The PDK used here is IHP SG13G2 with a modified .lib file: the timing, capacitance and power values were changed, while the .lef, .gds and wire RC files are unchanged. All results below are for the modified .lib, and differ from what the original PDK gives.

===== config.mk =====
export PLATFORM = ihp-sg13g2
export DESIGN_NAME = spi_pwm_channel_controller
export DESIGN_NICKNAME = d
export VERILOG_FILES = /design/src/rtl/spi_pwm_channel_controller_pkg.sv /design/src/rtl/spi_pwm_channel_controller_shadow_bank.sv /design/src/rtl/spi_pwm_channel_controller.sv
export SDC_FILE = /design/constraint.sdc
export NUM_CORES = 1
export LEC_CHECK = 0
export ABC_CLOCK_PERIOD_IN_PS = 900
export BUFFER_PORTS_ARGS = -buffer_cell sg13g2_buf_2
export CAP_MARGIN = 15
export CORE_MARGIN = 25
export CORE_UTILIZATION = 49
export DETAILED_ROUTE_END_ITERATION = 8
export LIB_FILES = /design/modified/sg13g2_stdcell_typ_1p20V_25C.lib
export PLACE_DENSITY = 0.75
export SLEW_MARGIN = 20
export SYNTH_ARGS = -nofsm -noshare
export SYNTH_HDL_FRONTEND = slang
export SYNTH_SLANG_ARGS = --single-unit

===== constraint.sdc =====
create_clock -name IN_CLOCK -period 0.9 [get_ports IN_CLOCK]
set_clock_uncertainty 0.15 [all_clocks]
set_input_delay 0.09 -clock IN_CLOCK [delete_from_list [all_inputs] [get_ports IN_CLOCK]]
set_output_delay 0.09 -clock IN_CLOCK [all_outputs]
set_load 0.01 [all_outputs]

===== src/rtl/spi_pwm_channel_controller_pkg.sv =====
// ----------------------------------------------------------------------------
// spi_pwm_channel_controller_pkg
// Shared definitions for the SPI-to-PWM command decoder: opcode encodings,
// the NOP argument that clears the sticky error, FSM state encoding, status
// byte bit positions and the frame checksum helper.
// Optional feature macro: FRAME_CHECKSUM_EN (adds the S_CHECK state).
// ----------------------------------------------------------------------------
package spi_pwm_channel_controller_pkg;

    localparam logic [1:0] OP_NOP     = 2'b00;
    localparam logic [1:0] OP_WR_DUTY = 2'b01;
    localparam logic [1:0] OP_RD_DUTY = 2'b10;
    localparam logic [1:0] OP_WR_EN   = 2'b11;

    localparam logic [5:0] NOP_CLR_ERR = 6'h20;

    // Status byte layout: error flag, pending flag, enables in the low bits.
    localparam int STAT_ERR_BIT  = 7;
    localparam int STAT_PEND_BIT = 6;

`ifdef FRAME_CHECKSUM_EN
    typedef enum logic [2:0] {
        S_IDLE  = 3'd0,
        S_CMD   = 3'd1,
        S_DATA  = 3'd2,
        S_DRAIN = 3'd3,
        S_CHECK = 3'd4
    } state_t;
`else
    typedef enum logic [2:0] {
        S_IDLE  = 3'd0,
        S_CMD   = 3'd1,
        S_DATA  = 3'd2,
        S_DRAIN = 3'd3
    } state_t;
`endif

    // Running XOR of frame bytes; a two-byte prefix is all a frame ever has.
    function automatic logic [7:0] frame_xor(input logic [7:0] a, input logic [7:0] b);
        return a ^ b;
    endfunction

endpackage


===== src/rtl/spi_pwm_channel_controller_shadow_bank.sv =====
// ----------------------------------------------------------------------------
// spi_pwm_shadow_bank
// Shadow duty/enable registers written by the command decoder, plus the
// active registers that drive the PWM channels. All shadows are copied to
// the active set together on a period boundary while an update is pending.
// Ports:
//   clk_i, rst_ni          clock, asynchronous active-low reset
//   wr_duty_i / wr_ch_i    shadow duty write strobe and channel index
//   wr_duty_data_i         duty value to write
//   wr_enable_i            shadow enable write strobe
//   wr_enable_data_i       enable mask to write
//   period_end_i           PWM counter wrap pulse (commit point)
//   duty_o, enable_o       active duty vector and enables (registered)
//   pending_o              shadows written since the last commit
// ----------------------------------------------------------------------------
module spi_pwm_shadow_bank #(
    parameter int CHANNELS         = 4,
    parameter int CH_ADDR_WIDTH    = 2,
    parameter int DEEP_FILL_FACTOR = 8
) (
    input  logic                                 clk_i,
    input  logic                                 rst_ni,
    input  logic                                 wr_duty_i,
    input  logic [CH_ADDR_WIDTH-1:0]             wr_ch_i,
    input  logic [DEEP_FILL_FACTOR-1:0]          wr_duty_data_i,
    input  logic                                 wr_enable_i,
    input  logic [CHANNELS-1:0]                  wr_enable_data_i,
    input  logic                                 period_end_i,
    output logic [CHANNELS*DEEP_FILL_FACTOR-1:0] duty_o,
    output logic [CHANNELS-1:0]                  enable_o,
    output logic                                 pending_o
);

    logic [CHANNELS*DEEP_FILL_FACTOR-1:0] shadow_duty_q, shadow_duty_d;
    logic [CHANNELS*DEEP_FILL_FACTOR-1:0] active_duty_q, active_duty_d;
    logic [CHANNELS-1:0]                  shadow_en_q, shadow_en_d;
    logic [CHANNELS-1:0]                  active_en_q, active_en_d;
    logic                                 pending_q, pending_d;
    logic                                 wr_any_s;

    // Shadow writes, commit and pending-flag next state.
    always_comb begin
        shadow_duty_d = shadow_duty_q;
        shadow_en_d   = shadow_en_q;
        active_duty_d = active_duty_q;
        active_en_d   = active_en_q;
        pending_d     = pending_q;
        wr_any_s      = wr_duty_i | wr_enable_i;

        for (int k = 0; k < CHANNELS; k++) begin
            if (wr_duty_i && (wr_ch_i == CH_ADDR_WIDTH'(k))) begin
                shadow_duty_d[k*DEEP_FILL_FACTOR +: DEEP_FILL_FACTOR] = wr_duty_data_i;
            end else begin
                shadow_duty_d[k*DEEP_FILL_FACTOR +: DEEP_FILL_FACTOR] =
                    shadow_duty_q[k*DEEP_FILL_FACTOR +: DEEP_FILL_FACTOR];
            end
        end

        if (wr_enable_i) begin
            shadow_en_d = wr_enable_data_i;
        end else begin
            shadow_en_d = shadow_en_q;
        end

        // A commit takes the shadows as they stood before this cycle's write;
        // a coincident write therefore keeps the update pending.
        if (period_end_i && pending_q) begin
            active_duty_d = shadow_duty_q;
            active_en_d   = shadow_en_q;
            pending_d     = wr_any_s;
        end else begin
            pending_d     = pending_q | wr_any_s;
        end
    end

    // Shadow, active and pending registers.
    always_ff @(posedge clk_i or negedge rst_ni) begin
        if (!rst_ni) begin
            shadow_duty_q <= '0;
            shadow_en_q   <= '0;
            active_duty_q <= '0;
            active_en_q   <= '0;
            pending_q     <= 1'b0;
        end else begin
            shadow_duty_q <= shadow_duty_d;
            shadow_en_q   <= shadow_en_d;
            active_duty_q <= active_duty_d;
            active_en_q   <= active_en_d;
            pending_q     <= pending_d;
        end
    end

    assign duty_o    = active_duty_q;
    assign enable_o  = active_en_q;
    assign pending_o = pending_q;

endmodule


===== src/rtl/spi_pwm_channel_controller.sv =====
// ----------------------------------------------------------------------------
// spi_pwm_channel_controller
// Parses SPI frames (command byte + payload) into per-channel PWM duty and
// enable shadows, commits them on the PWM period boundary, and provides the
// next MISO byte (status byte or read-back duty).
// Ports:
//   IN_CLOCK, IN_RESET        clock, asynchronous active-low reset
//   IN_CS                     synchronised chip select, low = frame active
//   IN_RX_DATA, IN_RX_VALID   received byte and its one-cycle strobe
//   IN_PERIOD_END             PWM counter wrap pulse
//   OUT_TX_DATA               byte the SPI slave shifts out next
//   OUT_DUTY, OUT_ENABLE      active duties / enables
//   OUT_UPDATE_PENDING        shadows await commit
//   OUT_FRAME_ERROR           sticky protocol error
// Optional feature macro: FRAME_CHECKSUM_EN -- write frames carry a trailing
// XOR checksum and the payload is only applied when it matches.
// ----------------------------------------------------------------------------
module spi_pwm_channel_controller
    import spi_pwm_channel_controller_pkg::*;
#(
    parameter int PACK_LENGTH      = 8,
    parameter int CHANNELS         = 4,
    parameter int CH_ADDR_WIDTH    = 2,
    parameter int DEEP_FILL_FACTOR = 8
) (
    input  logic                                 IN_CLOCK,
    input  logic                                 IN_RESET,
    input  logic                                 IN_CS,
    input  logic [PACK_LENGTH-1:0]               IN_RX_DATA,
    input  logic                                 IN_RX_VALID,
    input  logic                                 IN_PERIOD_END,
    output logic [PACK_LENGTH-1:0]               OUT_TX_DATA,
    output logic [CHANNELS*DEEP_FILL_FACTOR-1:0] OUT_DUTY,
    output logic [CHANNELS-1:0]                  OUT_ENABLE,
    output logic                                 OUT_UPDATE_PENDING,
    output logic                                 OUT_FRAME_ERROR
);

    state_t                  state_q, state_d;
    logic [PACK_LENGTH-1:0]  cmd_q, cmd_d;
    logic [PACK_LENGTH-1:0]  tx_q, tx_d;
    logic                    err_q, err_d;
    logic                    cs_prev_q;
`ifdef FRAME_CHECKSUM_EN
    logic [PACK_LENGTH-1:0]  payload_q, payload_d;
`endif

    logic                    wr_duty_s, wr_enable_s;
    logic [PACK_LENGTH-1:0]  wr_data_s;
    logic [PACK_LENGTH-1:0]  status_s;
    logic [PACK_LENGTH-1:0]  rd_duty_s;
    logic                    rx_bad_s, cmd_bad_s, in_payload_s;

    // Status byte, read-back mux and channel-range checks.
    always_comb begin
        status_s                = '0;
        status_s[STAT_ERR_BIT]  = err_q;
        status_s[STAT_PEND_BIT] = OUT_UPDATE_PENDING;
        status_s[CHANNELS-1:0]  = OUT_ENABLE;

        rd_duty_s = '0;
        for (int k = 0; k < CHANNELS; k++) begin
            if (IN_RX_DATA[5:0] == 6'(k)) begin
                rd_duty_s = PACK_LENGTH'(OUT_DUTY[k*DEEP_FILL_FACTOR +: DEEP_FILL_FACTOR]);
            end else begin
                rd_duty_s = rd_duty_s;
            end
        end

        // Range check uses the whole argument so out-of-range indices are
        // caught even when their low bits alias a real channel.
        rx_bad_s  = (IN_RX_DATA[5:0] >= 6'(CHANNELS));
        cmd_bad_s = (cmd_q[7:6] == OP_WR_DUTY) && (cmd_q[5:0] >= 6'(CHANNELS));
`ifdef FRAME_CHECKSUM_EN
        in_payload_s = (state_q == S_DATA) || (state_q == S_CHECK);
        wr_data_s    = payload_q;
`else
        in_payload_s = (state_q == S_DATA);
        wr_data_s    = IN_RX_DATA;
`endif
    end

    // Frame FSM next state, error flag, shadow write strobes and TX byte.
    always_comb begin
        state_d     = state_q;
        cmd_d       = cmd_q;
        err_d       = err_q;
        tx_d        = tx_q;
        wr_duty_s   = 1'b0;
        wr_enable_s = 1'b0;
`ifdef FRAME_CHECKSUM_EN
        payload_d   = payload_q;
`endif
        if (IN_CS) begin
            state_d = S_IDLE;
            if (in_payload_s) begin
                err_d = 1'b1;
            end else begin
                err_d = err_q;
            end
        end else begin
            case (state_q)
                S_IDLE: begin
                    if (cs_prev_q) begin
                        state_d = S_CMD;
                    end else begin
                        state_d = S_IDLE;
                    end
                end
                S_CMD: begin
                    if (IN_RX_VALID) begin
                        cmd_d = IN_RX_DATA;
                        case (IN_RX_DATA[7:6])
                            OP_NOP: begin
                                state_d = S_DRAIN;
                                if (IN_RX_DATA[5:0] == NOP_CLR_ERR) begin
                                    err_d = 1'b0;
                                end else begin
                                    err_d = err_q;
                                end
                            end
                            OP_RD_DUTY: begin
                                state_d = S_DATA;
                                if (rx_bad_s) begin
                                    err_d = 1'b1;
                                end else begin
                                    tx_d = rd_duty_s;
                                end
                            end
                            OP_WR_DUTY: begin
                                state_d = S_DATA;
                                if (rx_bad_s) begin
                                    err_d = 1'b1;
                                end else begin
                                    err_d = err_q;
                                end
                            end
                            default: state_d = S_DATA;
                        endcase
                    end else begin
                        state_d = S_CMD;
                    end
                end
                S_DATA: begin
                    if (IN_RX_VALID) begin
                        state_d = S_DRAIN;
                        case (cmd_q[7:6])
`ifdef FRAME_CHECKSUM_EN
                            OP_WR_DUTY, OP_WR_EN: begin
                                payload_d = IN_RX_DATA;
                                state_d   = S_CHECK;
                            end
`else
                            OP_WR_DUTY: wr_duty_s   = ~cmd_bad_s;
                            OP_WR_EN:   wr_enable_s = 1'b1;
`endif
                            default:    state_d     = S_DRAIN;
                        endcase
                    end else begin
                        state_d = S_DATA;
                    end
                end
`ifdef FRAME_CHECKSUM_EN
                S_CHECK: begin
                    if (IN_RX_VALID) begin
                        state_d = S_DRAIN;
                        if ((IN_RX_DATA == frame_xor(cmd_q, payload_q)) && !cmd_bad_s) begin
                            wr_duty_s   = (cmd_q[7:6] == OP_WR_DUTY);
                            wr_enable_s = (cmd_q[7:6] == OP_WR_EN);
                        end else begin
                            err_d = 1'b1;
                        end
                    end else begin
                        state_d = S_CHECK;
                    end
                end
`endif
                S_DRAIN: begin
                    if (IN_RX_VALID) begin
                        err_d = 1'b1;
                    end else begin
                        err_d = err_q;
                    end
                end
                default: state_d = S_IDLE;
            endcase
        end

        // Idle keeps the status byte fresh; a new frame snapshots it.
        if ((state_d == S_IDLE) || ((state_d == S_CMD) && (state_q != S_CMD))) begin
            tx_d = status_s;
        end else begin
            tx_d = tx_d;
        end
    end

    // FSM, command, error, TX and chip-select history registers.
    always_ff @(posedge IN_CLOCK or negedge IN_RESET) begin
        if (!IN_RESET) begin
            state_q   <= S_IDLE;
            cmd_q     <= '0;
            tx_q      <= '0;
            err_q     <= 1'b0;
            cs_prev_q <= 1'b1;
`ifdef FRAME_CHECKSUM_EN
            payload_q <= '0;
`endif
        end else begin
            state_q   <= state_d;
            cmd_q     <= cmd_d;
            tx_q      <= tx_d;
            err_q     <= err_d;
            cs_prev_q <= IN_CS;
`ifdef FRAME_CHECKSUM_EN
            payload_q <= payload_d;
`endif
        end
    end

    spi_pwm_shadow_bank #(
        .CHANNELS         (CHANNELS),
        .CH_ADDR_WIDTH    (CH_ADDR_WIDTH),
        .DEEP_FILL_FACTOR (DEEP_FILL_FACTOR)
    ) u_shadow_bank (
        .clk_i            (IN_CLOCK),
        .rst_ni           (IN_RESET),
        .wr_duty_i        (wr_duty_s),
        .wr_ch_i          (cmd_q[CH_ADDR_WIDTH-1:0]),
        .wr_duty_data_i   (wr_data_s[DEEP_FILL_FACTOR-1:0]),
        .wr_enable_i      (wr_enable_s),
        .wr_enable_data_i (wr_data_s[CHANNELS-1:0]),
        .period_end_i     (IN_PERIOD_END),
        .duty_o           (OUT_DUTY),
        .enable_o         (OUT_ENABLE),
        .pending_o        (OUT_UPDATE_PENDING)
    );

    assign OUT_TX_DATA     = tx_q;
    assign OUT_FRAME_ERROR = err_q;

endmodule

===== ihp-sg13g2_excerpts/config.mk =====
# From ihp-sg13g2/config.mk (excerpt)
# The design's config.mk overrides what is set with ?=.
export DONT_USE_CELLS += \
sg13g2_lgcp_1 \
sg13g2_sighold \
sg13g2_slgcp_1 \
sg13g2_dfrbp_2
export CORE_MARGIN ?= 17.5
export PLACE_DENSITY ?= 0.65
export MIN_ROUTING_LAYER    ?= Metal2
export MAX_ROUTING_LAYER    ?= Metal5

===== ihp-sg13g2_excerpts/tech.lef =====
# From ihp-sg13g2/lef/sg13g2_tech.lef (excerpt)
LAYER Metal2
  TYPE ROUTING ;
  DIRECTION VERTICAL ;
  PITCH 0.48 ;
  WIDTH 0.20 ;
END Metal2
LAYER Metal3
  TYPE ROUTING ;
  DIRECTION HORIZONTAL ;
  PITCH 0.42 ;
  WIDTH 0.20 ;
END Metal3
LAYER Metal4
  TYPE ROUTING ;
  DIRECTION VERTICAL ;
  PITCH 0.48 ;
  WIDTH 0.20 ;
END Metal4
LAYER Metal5
  TYPE ROUTING ;
  DIRECTION HORIZONTAL ;
  PITCH 0.42 ;
  WIDTH 0.20 ;
END Metal5
# From ihp-sg13g2/lef/sg13g2_stdcell.lef (excerpt)
SITE CoreSite
  CLASS CORE ;
  SIZE 0.48 BY 3.78 ;
END CoreSite

===== ihp-sg13g2_excerpts/setRC.tcl =====
# From ihp-sg13g2/setRC.tcl (excerpt)
# kohm/um and pF/um, for estimates until the routed wires are extracted.
set_layer_rc -layer Metal2 -resistance 2.53519E-03 -capacitance 1.69121E-04
set_layer_rc -layer Metal3 -resistance 1.54329E-03 -capacitance 1.82832E-04
set_layer_rc -layer Metal4 -resistance 6.31424E-04 -capacitance 1.66454E-04
set_layer_rc -layer Metal5 -resistance 6.84051E-04 -capacitance 8.57431E-05
set_wire_rc -signal -resistance 2.07259E-03 -capacitance 1.73072E-04
set_wire_rc -clock -resistance 2.48603E-03 -capacitance 1.44812E-04

===== ihp-sg13g2_excerpts/modified/cells.lib =====
/* modified .lib (not the original values) */
/* An excerpt, not the whole library; the values are the modified ones that the flow read. It holds,
   for a selection of cell families, the type with the most total area after synthesis (run 1). Some
   cells of the worst setup path after synthesis (run 1) are included. Some of that path's arcs have
   their delay table, with only the index points near the path's slews and loads. Where several
   tables fit an arc's edges, the slowest sets its delay; tables that set no delay on this path are
   left out. Further tables are examples, with their first few index points only. Everything else is
   left out. */
/* /design/modified/sg13g2_stdcell_typ_1p20V_25C.lib (modified) */
library (sg13g2_stdcell_typ_1p20V_25C) {
  delay_model : table_lookup;
  capacitive_load_unit (1,pf);
  leakage_power_unit : "1pW";
  time_unit : "1ns";
  voltage_unit : "1V";
  input_threshold_pct_fall : 50;
  input_threshold_pct_rise : 50;
  nom_voltage : 1.2;
  output_threshold_pct_fall : 50;
  output_threshold_pct_rise : 50;
  slew_lower_threshold_pct_fall : 20;
  slew_lower_threshold_pct_rise : 20;
  slew_upper_threshold_pct_fall : 80;
  slew_upper_threshold_pct_rise : 80;
  power_lut_template (POWER_7x7ds1) {
    variable_1 : input_transition_time;
    variable_2 : total_output_net_capacitance;
  }
  lu_table_template (TIMING_DELAY_7x7ds1) {
    variable_1 : input_net_transition;
    variable_2 : total_output_net_capacitance;
  }
  power_lut_template (passive_POWER_7x1ds1) {
    variable_1 : input_transition_time;
  }
  cell (sg13g2_a21oi_1) {
    area : 9.072;
    cell_leakage_power : 42.3565;
    pin (Y) {
      direction : "output";
      function : "!((A1*A2)+B1)";
      timing () {
        related_pin : "A1";
        timing_sense : negative_unate;
        timing_type : combinational;
        cell_rise (TIMING_DELAY_7x7ds1) {
          index_1 ("0.0186, 0.0966");
          index_2 ("0.001, 0.0234");
          values ( \
            "0.0300225, 0.11437", \
            "0.0464946, 0.135144" \
          );
        }
      }
    }
    pin (A1) {
      direction : "input";
      capacitance : 0.00250155;
    }
    pin (A2) {
      direction : "input";
      capacitance : 0.00253108;
    }
    pin (B1) {
      direction : "input";
      capacitance : 0.00238898;
    }
  }
  cell (sg13g2_and2_1) {
    area : 9.072;
    cell_leakage_power : 67.4289;
    pin (X) {
      direction : "output";
      function : "(A*B)";
    }
    pin (A) {
      direction : "input";
      capacitance : 0.0022883;
    }
    pin (B) {
      direction : "input";
      capacitance : 0.00228251;
    }
  }
  cell (sg13g2_and4_1) {
    area : 14.5152;
    pin (X) {
      direction : "output";
      function : "(A*B*C*D)";
      timing () {
        related_pin : "D";
        timing_sense : positive_unate;
        timing_type : combinational;
        cell_rise (TIMING_DELAY_7x7ds1) {
          index_1 ("0.0186, 0.0966");
          index_2 ("0.001, 0.0234");
          values ( \
            "0.103355, 0.164661", \
            "0.124038, 0.185628" \
          );
        }
      }
    }
    pin (A) {
      direction : "input";
      capacitance : 0.00213279;
    }
    pin (B) {
      direction : "input";
      capacitance : 0.00224621;
    }
    pin (C) {
      direction : "input";
      capacitance : 0.00224207;
    }
    pin (D) {
      direction : "input";
      capacitance : 0.00224924;
    }
  }
  cell (sg13g2_buf_4) {
    area : 14.5152;
    cell_leakage_power : 188.918;
    pin (X) {
      direction : "output";
      function : "A";
      timing () {
        related_pin : "A";
        timing_sense : positive_unate;
        timing_type : combinational;
        cell_fall (TIMING_DELAY_7x7ds1) {
          index_1 ("0.0186, 0.0966, 0.174");
          index_2 ("0.001, 0.0936");
          values ( \
            "0.0668157, 0.135511", \
            "0.106834, 0.176609", \
            "0.133242, 0.205248" \
          );
        }
      }
      internal_power () {
        related_pin : "A";
        rise_power (POWER_7x7ds1) {
          index_1 ("0.0186, 0.0966, 0.174");
          index_2 ("0.001, 0.0936, 0.156");
          values ( \
            "0.00986618, 0.0108402, 0.0109178", \
            "0.00972164, 0.0104009, 0.0105688", \
            "0.00987344, 0.010262, 0.0103664" \
          );
        }
      }
    }
    pin (A) {
      direction : "input";
      capacitance : 0.00381321;
    }
  }
  cell (sg13g2_buf_8) {
    area : 23.5872;
    pin (X) {
      direction : "output";
      function : "A";
      timing () {
        related_pin : "A";
        timing_sense : positive_unate;
        timing_type : combinational;
        cell_rise (TIMING_DELAY_7x7ds1) {
          index_1 ("0.0186, 0.0966");
          index_2 ("0.001, 0.1872, 0.312");
          values ( \
            "0.0597813, 0.137721, 0.184658", \
            "0.100236, 0.179434, 0.226212" \
          );
        }
      }
    }
    pin (A) {
      direction : "input";
      capacitance : 0.00882275;
    }
  }
  cell (sg13g2_dfrbpq_1) {
    area : 48.9888;
    cell_leakage_power : 255.258;
    pin (Q) {
      direction : "output";
      function : "IQ";
      timing () {
        related_pin : "CLK";
        timing_sense : non_unate;
        timing_type : rising_edge;
        cell_rise (TIMING_DELAY_7x7ds1) {
          index_1 ("0.0186, 0.0966, 0.174");
          index_2 ("0.001, 0.0234");
          values ( \
            "0.101603, 0.144011", \
            "0.126024, 0.168806", \
            "0.142709, 0.185413" \
          );
        }
      }
    }
    pin (CLK) {
      direction : "input";
      capacitance : 0.00191108;
      internal_power () {
        rise_power (passive_POWER_7x1ds1) {
          index_1 ("0.0186, 0.0966");
          values ( \
            "0.0104945, 0.0101275" \
          );
        }
      }
    }
    pin (D) {
      direction : "input";
      capacitance : 0.000979538;
    }
    pin (RESET_B) {
      direction : "input";
      capacitance : 0.0035098;
    }
    ff (IQ,IQN) {
      clear : "RESET_B'";
      clocked_on : "CLK";
      next_state : "D";
    }
  }
  cell (sg13g2_inv_1) {
    area : 5.4432;
    cell_leakage_power : 39.692;
    pin (Y) {
      direction : "output";
      function : "!(A)";
      timing () {
        related_pin : "A";
        timing_sense : negative_unate;
        timing_type : combinational;
        cell_rise (TIMING_DELAY_7x7ds1) {
          index_1 ("0.0186, 0.0966");
          index_2 ("0.001, 0.0234");
          values ( \
            "0.0220042, 0.0908397", \
            "0.0426217, 0.136296" \
          );
        }
      }
    }
    pin (A) {
      direction : "input";
      capacitance : 0.00246601;
    }
  }
  cell (sg13g2_mux2_1) {
    area : 18.144;
    cell_leakage_power : 98.5356;
    pin (X) {
      direction : "output";
      function : "(!S*A0)+(S*A1)";
      timing () {
        related_pin : "S";
        timing_sense : negative_unate;
        timing_type : combinational;
        when : "(A0 * !A1)";
        cell_rise (TIMING_DELAY_7x7ds1) {
          index_1 ("0.0186, 0.0966");
          index_2 ("0.001, 0.0234, 0.039");
          values ( \
            "0.067026, 0.107186, 0.132522", \
            "0.0863405, 0.126561, 0.151905" \
          );
        }
      }
      internal_power () {
        related_pin : "S";
        rise_power (POWER_7x7ds1) {
          index_1 ("0.0186, 0.0966, 0.174");
          index_2 ("0.001, 0.0234");
          values ( \
            "0.00490146, 0.00510698", \
            "0.00485213, 0.00504723", \
            "0.00483528, 0.00499215" \
          );
        }
      }
    }
    pin (A0) {
      direction : "input";
      capacitance : 0.00272494;
    }
    pin (A1) {
      direction : "input";
      capacitance : 0.00282692;
    }
    pin (S) {
      direction : "input";
      capacitance : 0.0049493;
    }
  }
  cell (sg13g2_nand4_1) {
    area : 10.8864;
    cell_leakage_power : 32.0501;
    pin (Y) {
      direction : "output";
      function : "!(A*B*C*D)";
      timing () {
        related_pin : "C";
        timing_sense : negative_unate;
        timing_type : combinational;
        cell_fall (TIMING_DELAY_7x7ds1) {
          index_1 ("0.0186, 0.0966");
          index_2 ("0.001, 0.0234");
          values ( \
            "0.0578085, 0.187693", \
            "0.0765332, 0.209584" \
          );
        }
      }
    }
    pin (A) {
      direction : "input";
      capacitance : 0.00289974;
    }
    pin (B) {
      direction : "input";
      capacitance : 0.00304044;
    }
    pin (C) {
      direction : "input";
      capacitance : 0.00305936;
    }
    pin (D) {
      direction : "input";
      capacitance : 0.00302933;
    }
  }
  cell (sg13g2_nor2_1) {
    area : 7.2576;
    cell_leakage_power : 29.8525;
    pin (Y) {
      direction : "output";
      function : "!(A+B)";
    }
    pin (A) {
      direction : "input";
      capacitance : 0.00282783;
    }
    pin (B) {
      direction : "input";
      capacitance : 0.00271473;
    }
  }
  cell (sg13g2_nor2b_2) {
    area : 12.7008;
    pin (Y) {
      direction : "output";
      function : "!(A+!B_N)";
      timing () {
        related_pin : "B_N";
        timing_sense : positive_unate;
        timing_type : combinational;
        cell_rise (TIMING_DELAY_7x7ds1) {
          index_1 ("0.0186, 0.0966, 0.174");
          index_2 ("0.001, 0.0468, 0.078");
          values ( \
            "0.0667737, 0.181885, 0.258213", \
            "0.0990964, 0.214308, 0.290878", \
            "0.120556, 0.236441, 0.312982" \
          );
        }
      }
    }
    pin (A) {
      direction : "input";
      capacitance : 0.00527463;
    }
    pin (B_N) {
      direction : "input";
      capacitance : 0.00249284;
    }
  }
  cell (sg13g2_o21ai_1) {
    area : 9.072;
    cell_leakage_power : 93.7136;
    pin (Y) {
      direction : "output";
      function : "!((A1+A2)*B1)";
      timing () {
        related_pin : "A1";
        timing_sense : negative_unate;
        timing_type : combinational;
        cell_rise (TIMING_DELAY_7x7ds1) {
          index_1 ("0.0186, 0.0966");
          index_2 ("0.001, 0.0234, 0.039");
          values ( \
            "0.0447838, 0.14983, 0.221759", \
            "0.0638834, 0.171541, 0.24366" \
          );
        }
      }
    }
    pin (A1) {
      direction : "input";
      capacitance : 0.00316926;
    }
    pin (A2) {
      direction : "input";
      capacitance : 0.00314016;
    }
    pin (B1) {
      direction : "input";
      capacitance : 0.00301705;
    }
  }
  cell (sg13g2_or4_1) {
    area : 14.5152;
    cell_leakage_power : 79.4298;
    pin (X) {
      direction : "output";
      function : "(A+B+C+D)";
      timing () {
        related_pin : "A";
        timing_sense : positive_unate;
        timing_type : combinational;
        cell_rise (TIMING_DELAY_7x7ds1) {
          index_1 ("0.0186, 0.0966, 0.174");
          index_2 ("0.001, 0.0234");
          values ( \
            "0.056742, 0.11524", \
            "0.0929292, 0.151299", \
            "0.117935, 0.177342" \
          );
        }
      }
    }
    pin (A) {
      direction : "input";
      capacitance : 0.00253609;
    }
    pin (B) {
      direction : "input";
      capacitance : 0.00244721;
    }
    pin (C) {
      direction : "input";
      capacitance : 0.0024151;
    }
    pin (D) {
      direction : "input";
      capacitance : 0.00233464;
    }
  }
}

The following results are with the modified .lib, not the original.
# Word-level counts from Yosys, hierarchy flattened
# Index checks and enable logic that the tools add are counted.
[classes]
reduce_logical = 21
n_eq_ne = 24
bitwise_logic = 4
magnitude_cmp = 2
n_mux = 33
[ops]
columns = ["op", "count"]
rows = [
  ["8-bit two-way mux", 10],
  ["1-bit two-way mux", 18],
  ["6-bit by 2-bit == test with 1-bit output (second input constant)", 2],
  ["6-bit by 3-bit greater-or-equal comparator with 1-bit output (second input constant)", 2],
  ["3-bit one-hot mux with 4 select lines", 1],
  ["2-bit == test (second input constant)", 4],
  ["4-bit inequality test (second input constant)", 2],
  ["1-bit logical AND", 7],
  ["7-bit AND reduction", 1],
  ["2-bit by 1-bit == test with 1-bit output (second input constant)", 3],
  ["3-bit by 1-bit == test with 1-bit output (second input constant)", 2],
  ["3-bit by 2-bit == test with 1-bit output (second input constant)", 2],
  ["6-bit by 1-bit == test with 1-bit output (second input constant)", 1],
  ["6-bit == test (second input constant)", 1],
  ["3-bit logical NOT", 2],
  ["6-bit logical NOT", 1],
  ["3-bit two-way mux", 2],
  ["2-bit by 1-bit inequality test with 1-bit output (second input constant)", 3],
  ["3-bit inequality test (second input constant)", 2],
  ["2-bit nonzero test", 3],
  ["5-bit AND reduction", 1],
  ["2-bit logical NOT", 2],
  ["4-bit by 3-bit inequality test with 1-bit output (second input constant)", 1],
  ["1-bit one-hot mux with 2 select lines", 2],
  ["other kinds (7)", 9],
]
[totals]
reg_bits = 94
output_inout_bits = 46

# Depth between registers and ports, before layout
# Gate-level depths: netlist (run 1).
[logic_depth]
word_depth = 11
mapped_depth = 6

# Hierarchy
# A second synthesis (run 1) with hierarchy kept.
[unflattened]
hier_cells = 275
area_unflattened_um2 = 7266.6
[by_module_without_submodules]
columns = ["module", "seq_area_each_um2", "area_per_inst_um2", "cells_each", "n_inst"]
rows = [
  ["spi_pwm_shadow_bank", 3576.2, 5096.6, 161, 1],
  ["spi_pwm_channel_controller", 979.8, 2170.0, 114, 1],
]

# Least setup slack after synthesis (run 1)
# Ideal clock, no wire load.
[synth_path]
path_kind = "register to register"
from = "register state_q[1]"
to = "register u_shadow_bank.shadow_duty_q[0]"
path_slack_ps = -23
setup_ps = 74
stages_incl_launch_ff = 7
n_path_buf = 2
t_arrival_ps = 699
cell_sequence = "dfrbpq_1 > nor2b_2 > and4_1 > buf_8 > nand4_1 > buf_4 > mux2_1"
[synth_between]
elab_chain_len = 4
[synth_lines]
columns = ["element", "line", "rtl"]
rows = [
  ["start: declaration", "spi_pwm_channel_controller.sv:39", "state_t state_q, state_d;"],
  ["start signal: assignment", "spi_pwm_channel_controller.sv:209", "state_q <= state_d;"],
  ["3-bit by 2-bit == test with 1-bit output", "spi_pwm_channel_controller.sv:102", "case (state_q)"],
  ["1-bit two-way mux", "spi_pwm_channel_controller.sv:102", ""],
  ["1-bit two-way mux", "spi_pwm_channel_controller.sv:94", "if (IN_CS) begin"],
  ["1-bit logical AND", "spi_pwm_channel_controller_shadow_bank.sv:51", "if (wr_duty_i && (wr_ch_i == CH_ADDR_WIDTH'(k))) begin"],
  ["end signal: assignment", "spi_pwm_channel_controller_shadow_bank.sv:85", "shadow_duty_q <= shadow_duty_d;"],
  ["end: declaration", "spi_pwm_channel_controller_shadow_bank.sv:34", "logic [CHANNELS*DEEP_FILL_FACTOR-1:0] shadow_duty_q, shadow_duty_d;"],
]
# No other way between the ends.
# A chain may end at the register's enable or synchronous reset.

# Worst setup path after layout (run 1)
[layout_path]
from = "input IN_RX_VALID"
to = "register tx_q[7], in the netlist OUT_TX_DATA[7]"
[layout_between]
elab_chain_len = 8
word_cells_on_any_way = 15
cone_classes = "3 x eq/ne; 5 x mux; 7 x reduce/logical"
[layout_lines]
columns = ["element", "line", "rtl"]
rows = [
  ["start: declaration", "spi_pwm_channel_controller.sv:30", "input logic IN_RX_VALID,"],
  ["1-bit two-way mux or 3-bit two-way mux (tied branches)", "spi_pwm_channel_controller.sv:145, spi_pwm_channel_controller.sv:111", ""],
  ["3-bit one-hot mux with 4 select lines", "spi_pwm_channel_controller.sv:102", ""],
  ["3-bit two-way mux", "spi_pwm_channel_controller.sv:94", ""],
  ["3-bit by 1-bit == test with 1-bit output", "spi_pwm_channel_controller.sv:190", "if ((state_d == S_IDLE) || ((state_d == S_CMD) && (state_q != S_CMD))) begin"],
  ["1-bit logical AND", "spi_pwm_channel_controller.sv:190", ""],
  ["1-bit logical OR", "spi_pwm_channel_controller.sv:190", ""],
  ["2-bit by 1-bit inequality test with 1-bit output (no line) or 2-bit nonzero test (tied branches)", "--", ""],
  ["5-bit AND reduction (no line)", "--", ""],
  ["end signal: assignment", "spi_pwm_channel_controller.sv:211", "tx_q <= tx_d;"],
  ["end: declaration", "spi_pwm_channel_controller.sv:41", "logic [PACK_LENGTH-1:0] tx_q, tx_d;"],
]
# Several ways; a longest one is shown, not always the timed one.

# Use of the excerpt's cells after synthesis (run 1)
[synth_cell_usage]
columns = ["lib_cell", "count", "area_um2"]
rows = [
  ["dfrbpq_1", 93, 4556.0],
  ["mux2_1", 94, 1705.5],
  ["buf_4", 6, 87.1],
  ["buf_8", 3, 70.8],
  ["and2_1", 7, 63.5],
  ["o21ai_1", 7, 63.5],
  ["nand4_1", 5, 54.4],
  ["nor2_1", 6, 43.5],
  ["a21oi_1", 4, 36.3],
  ["or4_1", 2, 29.0],
  ["inv_1", 5, 27.2],
  ["nor2b_2", 2, 25.4],
  ["and4_1", 1, 14.5],
  ["types not in the excerpt (14)", 43, 618.7],
  ["total", 278, 7395.5],
]

# Worst setup path after synthesis (run 1), arc by arc
# Ideal clock, no wire load.
[synth_launch]
path_kind = "register to register"
launch_clk_at_ns = 0.0000
[synth_path_arcs]
columns = ["lib_cell", "pins", "edge_in_out", "in_slew_ns", "fanout", "load_cap_pF", "cell_delay_ns", "t_out_ns"]
rows = [
  ["dfrbpq_1", "CLK -> Q", "rise -> rise", 0.0000, 7, 0.0190, 0.1298, 0.1298],
  ["nor2b_2", "B_N -> Y", "rise -> rise", 0.0561, 2, 0.0049, 0.0920, 0.2219],
  ["and4_1", "D -> X", "rise -> rise", 0.0360, 1, 0.0090, 0.1298, 0.3517],
  ["buf_8", "A -> X", "rise -> rise", 0.0455, 6, 0.0181, 0.0809, 0.4326],
  ["nand4_1", "C -> Y", "rise -> fall", 0.0255, 1, 0.0036, 0.0749, 0.5075],
  ["buf_4", "A -> X", "fall -> fall", 0.0602, 8, 0.0392, 0.1168, 0.6243],
  ["mux2_1", "S -> X", "fall -> rise", 0.0484, 1, 0.0010, 0.0744, 0.6986],
]
[synth_path_end]
t_arrival_ns = 0.6986
t_required_ns = 0.6761
path_slack_ns = -0.0226

The following results are with the modified .lib, not the original.
==> metrics.txt, run 1 <==
WS Path Type=in2reg; WHS=-0.0736 ns; root buf cell=buf_4; fin util=0.644; outcome=finished with violations; # setup viols final=about 50; VDD IR-drop max=~0.0088 V; Detail Route Antenna Nets=0; Final HPWL DP=around 11 mm; Post-Syn Nets=roughly 290; cts bufs inserted=17; CTS H-tree depth=4; Metal3 wire length=about 6.0 mm; Yosys cell types=27; antenna violations before repair=0; Metal4 wire length=between 150 and 200 um; part of the cycle the worst path needs=1.13; die height=173 um; die width=173 um; Total Die Area=between 0.02 and 0.03 sq mm; synth warn=1; First-pass DRT Iterations=4; GRT Overall Usage=0.0645; area grow syn2layout=29.0%; wire length of the first global-routing pass=approximately 21 mm; Antenna Cells=0; First DRT Iteration DRCs=approximately 130; #FFs+latches synth=93; DR vias/cell=between 6 and 7; total global routing overflow=0; via count=about 2700; Crit path required time=roughly 1.1 ns; pwr dens=between 800 and 900 mW/mm^2; crit end category=flop; syn_area_per_cell=roughly 27 sq um; Crit Path Max Fanout=6; Worst Path Arrival=between 1 and 1.5 ns; Core ar.=~0.015 sq mm; failing checks=negative hold slack, max-fanout violations, negative setup slack; unrepaired setup endpoints after global routing=yes; Non-Filler Instances=~450; Post-Synthesis Cells=approximately 280; max-fanout violation count=1; Clock transition at path regs=about 0.04 ns; Netlist Area Pre-Place=about 0.0074 sq mm; worst setup margin=-0.119 ns; Post-Place Worst Slack=-0.120 ns; Sink Count=93; fillers=660; placed insts=approximately 390; Tap Count=0; Tmin final=~1 ns; startpoint types=input port; Worst-Margin Slew=0.218 ns; highest metal used=Metal4; final count of hold timing violations=5; DRT Metal2 WL=just under 8 mm; worst skew pair latency=0.37 ns; IO Port Bufs=between 50 and 60; effective utilization at floorplan=0.500; TritonCTS clock tree=done; io pins=59; WL final=around 14 mm; Rel. slew slack=0.913; Leak=204 nW; DR WL/cell=between 30 and 40 um; largest net degree at the start of global routing=17; highest clock rate=roughly 1000 MHz; vias in the first global route=slightly below 3000; fin nets=between 400 and 500; register area share after synthesis=0.616; RD Place Congestion=0.484; clk buf depth=2; share of cells above drive strength 1=0.301; fin. max-slew vios=0; Residual DRC=0; MaxCap Viol Count=0; min-delay worst type=in2reg; Core Rows=32
-- layer usage --
| layer | vias up | GRT usage |
|---|---|---|
| Metal1 | 1407 | - |
| Metal2 | 1289 | 0.163 |
| Metal3 | 23 | 0.101 |
| Metal4 | 0 | 0.000146 |
| Metal5 | - | 0 |
-- report_power, final --
part | internal [W] | switching, W
clock | 0.000843 | 0.000906
sequential | 0.00555 | 0.0000903
combinational | 0.000200 | 0.000228
total | 0.00659 | 0.00122
-- area by class of cell --
cell class	instances	area (sq um)	share of cell area
flip-flops and latches	93	4570	0.479
repair buffers	159	1860	0.195
inverters	6	47.2	0.00495
multi-input cells	158	2560	0.268
clock buffers	32	501	0.0525
-- synth_stat cells --
| master | instances | area [sq um] |
|---|---|---|
| nor3_1 | 1 | 9.07 |
| mux4_1 | 6 | 229 |
| nor2b_2 | 2 | 25.4 |
| inv_1 | 5 | 27.2 |
| nand4_1 | 5 | 54.4 |
| and3_1 | 3 | 38.1 |
| mux2_1 | 94 | 1710 |
| inv_8 | 1 | 18.1 |
| or4_1 | 2 | 29.0 |
| nand3b_1 | 2 | 25.4 |
| nand2_1 | 5 | 36.3 |
| nor4_2 | 2 | 43.5 |
| and4_1 | 1 | 14.5 |
| nor4_1 | 2 | 21.8 |
| nor2_1 | 6 | 43.5 |
| buf_8 | 3 | 70.8 |
| nand3_1 | 3 | 27.2 |
| dfrbpq_1 | 93 | 4560 |
| buf_2 | 8 | 72.6 |
| buf_4 | 6 | 87.1 |
| o21ai_1 | 7 | 63.5 |
| a21oi_1 | 4 | 36.3 |
| nand2b_1 | 3 | 27.2 |
| buf_1 | 4 | 29.0 |
| nor3_2 | 2 | 32.7 |
| or2_1 | 1 | 9.07 |
| and2_1 | 7 | 63.5 |
-- kinds of logic (layout without fill, tap and decap cells) --
group,Yosys count,count (layout),share of synthesized area
flops,93,93,0.616
simple gates,47,47,0.0677
compound gates,11,11,0.0135
mux,100,100,0.262
buf+inv,27,197,0.0412
-- stage by stage --
step,setup TNS (ns),area (sq um),total power [W]
final,-4.05,9540,0.00781
after global routing,-6.10,9540,0.00807
after CTS,-2.33,9410,0.00782
after detailed placement,-3.55,8510,0.00605
after global placement,-3.24,8500,0.00604
after floorplan,-0.0843,7420,0.00584
-- flip-flops by register name, indices dropped and copies added, names as in the netlist --
register,flops
u_shadow_bank.duty_o,32
u_shadow_bank.shadow_duty_q,32
OUT_TX_DATA,8
cmd_q,8
u_shadow_bank.enable_o,4
u_shadow_bank.shadow_en_q,4
state_q,2
OUT_FRAME_ERROR,1
cs_prev_q,1
u_shadow_bank.pending_o,1
-- placed cells by master (no fill, tap or decap), drive strengths merged --
cell type and instances:
a21oi 4, and2 7, and3 3, and4 1, buf 170, dfrbpq 93
dlygate4sd3 21, inv 6, mux2 94, mux4 6, nand2 5, nand2b 3
nand3 3, nand3b 2, nand4 5, nor2 6, nor2b 2, nor3 3
nor4 4, o21ai 7, or2 1, or4 2
-- path summary, 6_finish.rpt --
check                                                                    to  slack, ns                                        start  depth (start not counted)
worst max-delay path                             OUT_TX_DATA[7]$_DFFE_PN0P_      -0.12                                  IN_RX_VALID                          7
worst min register to register         u_shadow_bank.duty_o[10]$_DFFE_PN0P_       0.04  u_shadow_bank.shadow_duty_q[10]$_DFFE_PN0P_                          1
worst max register to register  u_shadow_bank.shadow_duty_q[29]$_DFFE_PN0P_      -0.11                         cmd_q[5]$_DFFE_PN0P_                          5
max in group asynchronous               u_shadow_bank.duty_o[9]$_DFFE_PN0P_       0.03                                     IN_RESET                          5
min in group asynchronous               u_shadow_bank.duty_o[5]$_DFFE_PN0P_       0.18                                     IN_RESET                          2
worst min-delay path                             OUT_TX_DATA[5]$_DFFE_PN0P_      -0.07                                IN_RX_DATA[2]                          6
-- timing repair --
action	4_1_cts	5_1_grt
endpoints found under the setup margin	49	59
gates resized for setup	7	19
pin swaps	4	3
hold endpoints to repair	89	20
setup buffers	3	0
hold buffers	21	1
cloned	0	0
-- critical path, cell delays in order --
cell and delay (ns):
buf_2 0.05, dlygate4sd3_1 0.43, nand3b_1 0.14, nor4_2 0.17, buf_8 0.14, mux2_1 0.09
mux2_1 0.06
(Power assumes the default switching activity.)
==> run 2: changes to the inputs <==
- ABC_CLOCK_PERIOD_IN_PS: 900 -> 820
- clock period: 0.9 -> 0.82 ns (I/O delays scaled with it)
The following results are with the modified .lib, not the original.
==> run 2 against run 1 <==
  * Total power increased by 11%
  * Setup slack got worse by 0.089 ns
  * Sequential share of layout area shrank 4.0 points
  * Utilization rose by 7.0 points
  * The run still ends with negative hold slack, max-fanout violations, negative setup slack unresolved
  * Highest routed layer unchanged
  * First-iteration DRC count is 31% higher
  * Via count is 5.5% higher
  * Non-clock buffer count up 43
  * Clock-buffer cell count stayed put
  * Hold slack got worse by 0.0043 ns
  * Flip-flop and latch count did not move
==> metrics.txt, run 2 (synthesis results as in run 1) <==
Psw=0.00141 W (was 0.00122 W); Worst Path Arrival=1.17 ns (about the same); Leak=191 nW (was 204 nW); WL final=15.6 mm (was 14.1 mm); MaxCap Viol Count=0 (unchanged); WHS=-0.0779 ns (was -0.0736 ns); antenna violations before repair=0 (unchanged); largest net degree at the start of global routing=17 (unchanged); Gate power share=0.059 (was 0.055); Metal4 wire length=394 um (was 152 um); worst r2r src=cmd_q[5]$_DFFE_PN0P_ (unchanged); switching share of power=0.162 (was 0.157); part of the cycle the worst path needs=1.25; Sink Count=93 (unchanged); CP Buf/Inv Count=3 (unchanged); slowest stage delay, CP=0.51 ns (was 0.43 ns); via count=2869 (was 2719); fin. max-slew vios=0 (unchanged); total global routing overflow=0 (unchanged); worst setup margin=-0.208 ns (was -0.119 ns); Final Power=0.00867 W (was 0.00781 W); RD Place Congestion=0.498 (was 0.484); die height=173 um (unchanged); Clock transition at path regs=0.04 ns (about the same); Residual DRC=0 (unchanged); Tap Count=0 (unchanged); fin nets=491 (was 448); commonest non-fill, non-tap cells in the layout=buf_1, mux2_1, buf_8, dfrbpq_2, dfrbpq_1 (was mux2_1, dfrbpq_1, buf_2, buf_1, buf_8); CP max-delay cell=dlygate4sd3_1 (unchanged); GRT Overall Usage=0.0723 (was 0.0645); Core ar.=0.0148 sq mm (unchanged); vias in the first global route=3135 (was 2942); Worst-Margin Slew=0.218 ns (about the same); unrepaired setup endpoints after global routing=yes (unchanged); area grow syn2layout=43.0% (was 29.0%); WS Path Type=in2reg (unchanged); DRT Metal2 WL=8.71 mm (was 7.91 mm); DR WL/cell=31.9 um (was 31.4 um); CTS H-tree depth=4 (unchanged); Total Die Area=0.0299 sq mm (unchanged); Final HPWL DP=10.6 mm (was 10.5 mm); Crit Path Max Fanout=7 (was 6); cts bufs inserted=17 (unchanged); fillers=578 (was 660); TritonCTS clock tree=done (unchanged); max-fanout violation count=1 (unchanged); Metal3 wire length=6.54 mm (was 6.01 mm); min-delay worst type=in2reg (unchanged); min-delay src=IN_RX_VALID (was IN_RX_DATA[2]); share of cells above drive strength 1=0.360 (was 0.301); root buf cell=buf_4 (unchanged); CP top delay family=buffers and inverters (unchanged); crit end category=flop (unchanged); Crit path required time=0.96 ns (was 1.05 ns); Antenna Cells=0 (unchanged); clock network fraction of total power=0.228 (was 0.224); failing checks=negative hold slack, max-fanout violations, negative setup slack (unchanged); setup_tns=-7.18 ns (was -4.05 ns); wire length of the first global-routing pass=24.2 mm (was 21.5 mm); DR vias/cell=5.84 (was 6.07); Seq pwr share=0.714 (was 0.721); die width=173 um (unchanged); cell mode on critical path=buf_2 (was mux2_1); startpoint types=input port (unchanged); # setup viols final=55 (was 49); internal power=0.00726 W (was 0.00659 W); effective utilization at floorplan=0.500 (unchanged); Detail Route Antenna Nets=0 (unchanged); io pins=59 (unchanged); First-pass DRT Iterations=4 (unchanged); clk buf depth=2 (unchanged); final count of hold timing violations=10 (was 5); worst skew pair latency=0.37 ns (about the same); commonest non-fill, non-tap cell in the layout=buf_1 (was mux2_1); highest clock rate=roughly 970 MHz; pwr dens=820 mW/mm^2 (was 819 mW/mm^2); First DRT Iteration DRCs=168 (was 128); Rel. slew slack=0.913 (about the same); worst-path cell chain=buf_2 -> buf_2 -> dlygate4sd3_1 -> or4_1 -> o21ai_1 -> nand4_1 -> a21oi_1 (was buf_2 -> dlygate4sd3_1 -> nand3b_1 -> nor4_2 -> buf_8 -> mux2_1 -> mux2_1); Tmin final=~1 ns; CP Launch Point=IN_RX_DATA[2] (was IN_RX_VALID); Core Rows=32 (unchanged); outcome=finished with violations (unchanged); VDD IR-drop max=0.00870 V (was 0.00881 V); IO Port Bufs=58 (unchanged)
## run 2: cell count changes in the layout (fill, tap and decap cells not counted), moves of 2 or more
cell | previous run | this run
buf_1 | 57 | 104
buf_2 | 67 | 24
buf_4 | 10 | 7
buf_8 | 36 | 81
dfrbpq_1 | 85 | 45
dfrbpq_2 | 8 | 48
dlygate4sd3_1 | 21 | 17
nand2_1 | 5 | 3
nand2_2 | 0 | 2
## run 2: power groups by stage
stage / sequential, W / combinational, W / clock [W]
3_3_place_gp: 0.00622 / 0.000407 / 0
3_5_place_dp: 0.00623 / 0.000423 / 0
4_1_cts: 0.00618 / 0.000496 / 0.00201
2_1_floorplan: 0.00621 / 0.000196 / 0
5_1_grt: 0.00620 / 0.000569 / 0.00220
6_report: 0.00619 / 0.000509 / 0.00197
## run 2: final timing paths
check	depth (start not counted)	endpoint	slack (ns)
max in group asynchronous	4	OUT_TX_DATA[0]$_DFFE_PN0P_	0.07
setup / recovery	7	OUT_FRAME_ERROR$_DFFE_PN0P_	-0.21
hold / removal	6	OUT_TX_DATA[5]$_DFFE_PN0P_	-0.08
hold reg to reg	1	u_shadow_bank.duty_o[22]$_DFFE_PN0P_	0.04
min in group asynchronous	3	u_shadow_bank.shadow_duty_q[21]$_DFFE_PN0P_	0.25
setup reg to reg	5	u_shadow_bank.shadow_duty_q[15]$_DFFE_PN0P_	-0.20
## run 2: layer usage
layer   vias to the layer above  part of all wire  GRT usage
Metal1                     1492                 -          -
Metal2                     1316              0.56      0.188
Metal3                       61              0.42      0.110
Metal4                        0             0.025          0
Metal5                        -                 0          0
## run 2: stage by stage
stage          worst slack, ns  instance area [sq um]  std cells  utilization
3_5_place_dp            -0.238                   8560        388        0.578
5_1_grt                 -0.282                  10600        491        0.714
6_report                -0.208                  10600        491        0.714
2_1_floorplan          -0.0861                   7440        278            -
3_3_place_gp            -0.210                   8560        388        0.578
4_1_cts                 -0.192                  10400        482        0.705
## run 2: worst register-to-register path, delay by kind of cell, from the launching register on
| kind | cells | stage delay [ns] |
|---|---|---|
| AND/OR/NAND/NOR | 3 | 0.44 |
| buffers and inverters | 1 | 0.15 |
| flip-flops | 1 | 0.12 |
| multiplexers | 1 | 0.08 |
## run 2: timing repair
action,in CTS,in global routing
endpoints found under the setup margin,98,99
setup buffers,46,10
hold buffers,17,5
resized for setup,99,10
endpoints found under the hold margin,132,32
pin swaps,10,6
## run 2: area by class of cell
cell class | count | area, sq um | share of cell area
flip-flops and latches | 93 | 4640 | 0.439
clock buffers | 32 | 501 | 0.0474
multi-input cells | 158 | 2570 | 0.244
inverters | 6 | 47.2 | 0.00446
repair buffers | 202 | 2810 | 0.265
==> run 3: changes to the inputs <==
- SYNTH_HIERARCHICAL: unset -> 1
The following results are with the modified .lib, not the original.
==> run 3 against run 2 <==
  * The flow still finishes with violations (negative hold slack, max-fanout violations, negative setup slack)
  * Sequential share of layout area rose by 0.77 points
  * Area after synthesis down 1.7%
  * Sequential power increased by 2%
  * Fmax fell by 5.8%
  * Critical path type is now reg2reg
  * Highest routed layer unchanged
==> metrics.txt, run 3 <==
outcome=finished with violations (unchanged); failing checks=negative hold slack, max-fanout violations, negative setup slack (unchanged); part of the cycle the worst path needs=1.33 (was 1.25); count leader, synth=dfrbpq_1 (was mux2_1); clock network fraction of total power=0.223 (was 0.228); die height=172 um (was 173 um); multiplexer area fraction after synthesis=0.239 (was 0.262); fin. max-slew vios=0 (unchanged); most frequent cells after synthesis=dfrbpq_1, mux2_1, nand3_1 (was mux2_1, dfrbpq_1, buf_2); post-synthesis simple-gate area fraction=0.0814 (was 0.0677); Crit Path Max Fanout=4 (was 7); Post-Synthesis Cells=275 (was 278); Worst-Margin Slew=0.214 ns (was 0.218 ns); main combinational cell family by area after synthesis=multiplexers (unchanged); Seq pwr share=0.709 (was 0.714); Total Die Area=0.0295 sq mm (was 0.0299 sq mm); First DRT Iteration DRCs=182 (was 168); Final Power=0.00887 W (was 0.00867 W); switching share of power=0.169 (was 0.162); Crit path required time=0.97 ns (was 0.96 ns); worst setup margin=-0.272 ns (was -0.208 ns); worst skew pair latency=0.37 ns (about the same); max-fanout violation count=1 (unchanged); syn_area_per_cell=26.4 sq um (was 26.6 sq um); Tmin final=1.09 ns (was 1.03 ns); Yosys top cell by area=dfrbpq_1 (unchanged); VDD IR-drop max=0.0116 V (was 0.00870 V); fillers=533 (was 578); total global routing overflow=0 (unchanged); via count=3045 (was 2869); Tap Count=0 (unchanged); DR vias/cell=6.16 (was 5.84); # setup viols final=55 (unchanged); xor/xnor share of the synthesized area=0 (unchanged); io pins=59 (unchanged); leading post-synthesis cells by cell area=dfrbpq_1, mux2_1, mux4_1 (unchanged); Core Rows=31 (was 32); internal power=0.00737 W (was 0.00726 W); highest clock rate=916 MHz (was 972 MHz); Worst Path Arrival=1.24 ns (was 1.17 ns); DRT Metal2 WL=9.05 mm (was 8.71 mm); crit end category=flop (unchanged); TritonCTS clock tree=done (unchanged); Clock transition at path regs=0.04 ns (about the same); Antenna Cells=0 (unchanged); fin nets=494 (was 491); synth warn=4 (was 1); CTS H-tree depth=4 (unchanged); register area share after synthesis=0.627 (was 0.616); Post-Place Worst Slack=-0.245 ns (was -0.238 ns); Detail Route Antenna Nets=0 (unchanged); Sink Count=93 (unchanged); multi-input gate area in the final layout=0.00249 sq mm (was 0.00257 sq mm); #FFs+latches synth=93 (unchanged); GRT Overall Usage=0.0767 (was 0.0723); WL final=16.4 mm (was 15.6 mm); vias in the first global route=3187 (was 3135); die width=172 um (was 173 um); WS Path Type=reg2reg (was in2reg); ys flop type=dfrbpq_1 (unchanged); Synth top area share=0.627 (was 0.616); min-delay worst type=in2reg (unchanged); antenna violations before repair=0 (unchanged); Netlist Area Pre-Place=0.00727 sq mm (was 0.00740 sq mm); commonest non-fill, non-tap cells in the layout=buf_1, mux2_1, buf_8, dfrbpq_2, dfrbpq_1 (unchanged); share of cells above drive strength 1=0.372 (was 0.360); IO Port Bufs=58 (unchanged); Metal4 wire length=313 um (was 394 um); post-synthesis compound-gate area fraction=0.0165 (was 0.0135); setup_tns=-9.58 ns (was -7.18 ns); Rel. slew slack=0.914 (was 0.913); DR WL/cell=33.2 um (was 31.9 um); Core ar.=0.0142 sq mm (was 0.0148 sq mm); Reg area=0.00464 sq mm (unchanged); commonest non-fill, non-tap cell in the layout=buf_1 (unchanged); final count of hold timing violations=29 (was 10); WHS=-0.0851 ns (was -0.0779 ns); Psw=0.00150 W (was 0.00141 W); largest net degree at the start of global routing=17 (unchanged); clk buf depth=2 (unchanged); First-pass DRT Iterations=4 (unchanged); Gate power share=0.067 (was 0.059); Placement Cell Area=0.00848 sq mm (was 0.00856 sq mm); wire length of the first global-routing pass=24.3 mm (was 24.2 mm); root buf cell=buf_4 (unchanged); cts bufs inserted=17 (unchanged); pwr dens=854 mW/mm^2 (was 820 mW/mm^2); unrepaired setup endpoints after global routing=yes (unchanged); effective utilization at floorplan=0.513 (was 0.500); Final Cell Area=0.0104 sq mm (was 0.0106 sq mm); Residual DRC=0 (unchanged); RD Place Congestion=0.516 (was 0.498); area grow syn2layout=43.0% (about the same); Post-Syn Nets=288 (was 291); Leak=176 nW (was 191 nW); startpoint types=flop (was input port); Final HPWL DP=10.9 mm (was 10.6 mm); Yosys cell types=27 (unchanged); MaxCap Viol Count=0 (unchanged); Metal3 wire length=7.04 mm (was 6.54 mm); fin util=0.733 (was 0.714)
## run 3: path summary, 6_finish.rpt
kind                                                             start                                     endpoint  slack [ns]  cells after the start
max in group asynchronous                                     IN_RESET          u_shadow_bank/duty_o[8]$_DFFE_PN0P_        0.10                      4
max reg2reg                                       state_q[1]$_DFF_PN0_  u_shadow_bank/shadow_duty_q[11]$_DFFE_PN0P_       -0.27                      8
min in group asynchronous                                     IN_RESET  u_shadow_bank/shadow_duty_q[27]$_DFFE_PN0P_        0.22                      3
min                                                      IN_RX_DATA[1]                  OUT_FRAME_ERROR$_DFFE_PN0P_       -0.09                      6
max                                               state_q[1]$_DFF_PN0_  u_shadow_bank/shadow_duty_q[11]$_DFFE_PN0P_       -0.27                      8
min reg2reg                u_shadow_bank/shadow_duty_q[14]$_DFFE_PN0P_  u_shadow_bank/shadow_duty_q[14]$_DFFE_PN0P_        0.04                      1
## run 3: what timing repair did
item                                    in CTS  in global routing
endpoints found under the hold margin      154                 37
resized for setup                           95                 12
setup buffers                               30                 18
pin swaps                                    3                  3
endpoints found under the setup margin      98                113
hold buffers                                12                  5
## run 3: through the flow
stage	hold WS [ns]	instances
after floorplan	-0.0354	275
after global placement	0.0364	400
after detailed placement	0.0342	400
after CTS	-0.127	473
after global routing	-0.0864	494
final	-0.0851	494
## run 3: cell families (layout without fill, tap and decap cells)
group / Yosys count / count (layout)
buffers and inverters: 18 / 237
multiplexers: 89 / 89
AND/OR/NAND/NOR: 62 / 62
AO/OA/AOI/OAI: 13 / 13
flip-flops: 93 / 93
## run 3: power by group through the flow
stage / logic [W] / clock network [W] / registers [W]
after floorplan: 0.000192 / 0 / 0.00631
after global placement: 0.000461 / 0 / 0.00633
after detailed placement: 0.000479 / 0 / 0.00633
after CTS: 0.000577 / 0.00197 / 0.00629
after global routing: 0.000664 / 0.00217 / 0.00631
final: 0.000596 / 0.00198 / 0.00630
## run 3: area by class of cell
type | count | share of cell area
timing repair buffer | 199 | 0.261
inverter | 6 | 0.00472
clock buffer | 32 | 0.0482
sequential | 93 | 0.447
multi-input combinational | 164 | 0.239
## run 3: worst max-delay path: stages, from the launching register on
cell and delay [ns]:
dfrbpq_2 0.13, inv_4 0.02, nor2_2 0.05, nand4_1 0.10
nor3_2 0.14, buf_2 0.13, nand3_1 0.09, buf_4 0.13
mux2_1 0.08
## run 3: layer usage
layer | part of all wire | GRT usage | vias to the layer above
Metal2 | 0.55 | 0.194 | 1491
Metal5 | 0 | 0 | -
Metal4 | 0.019 | 0.00217 | 0
Metal3 | 0.43 | 0.119 | 45
Metal1 | - | - | 1509
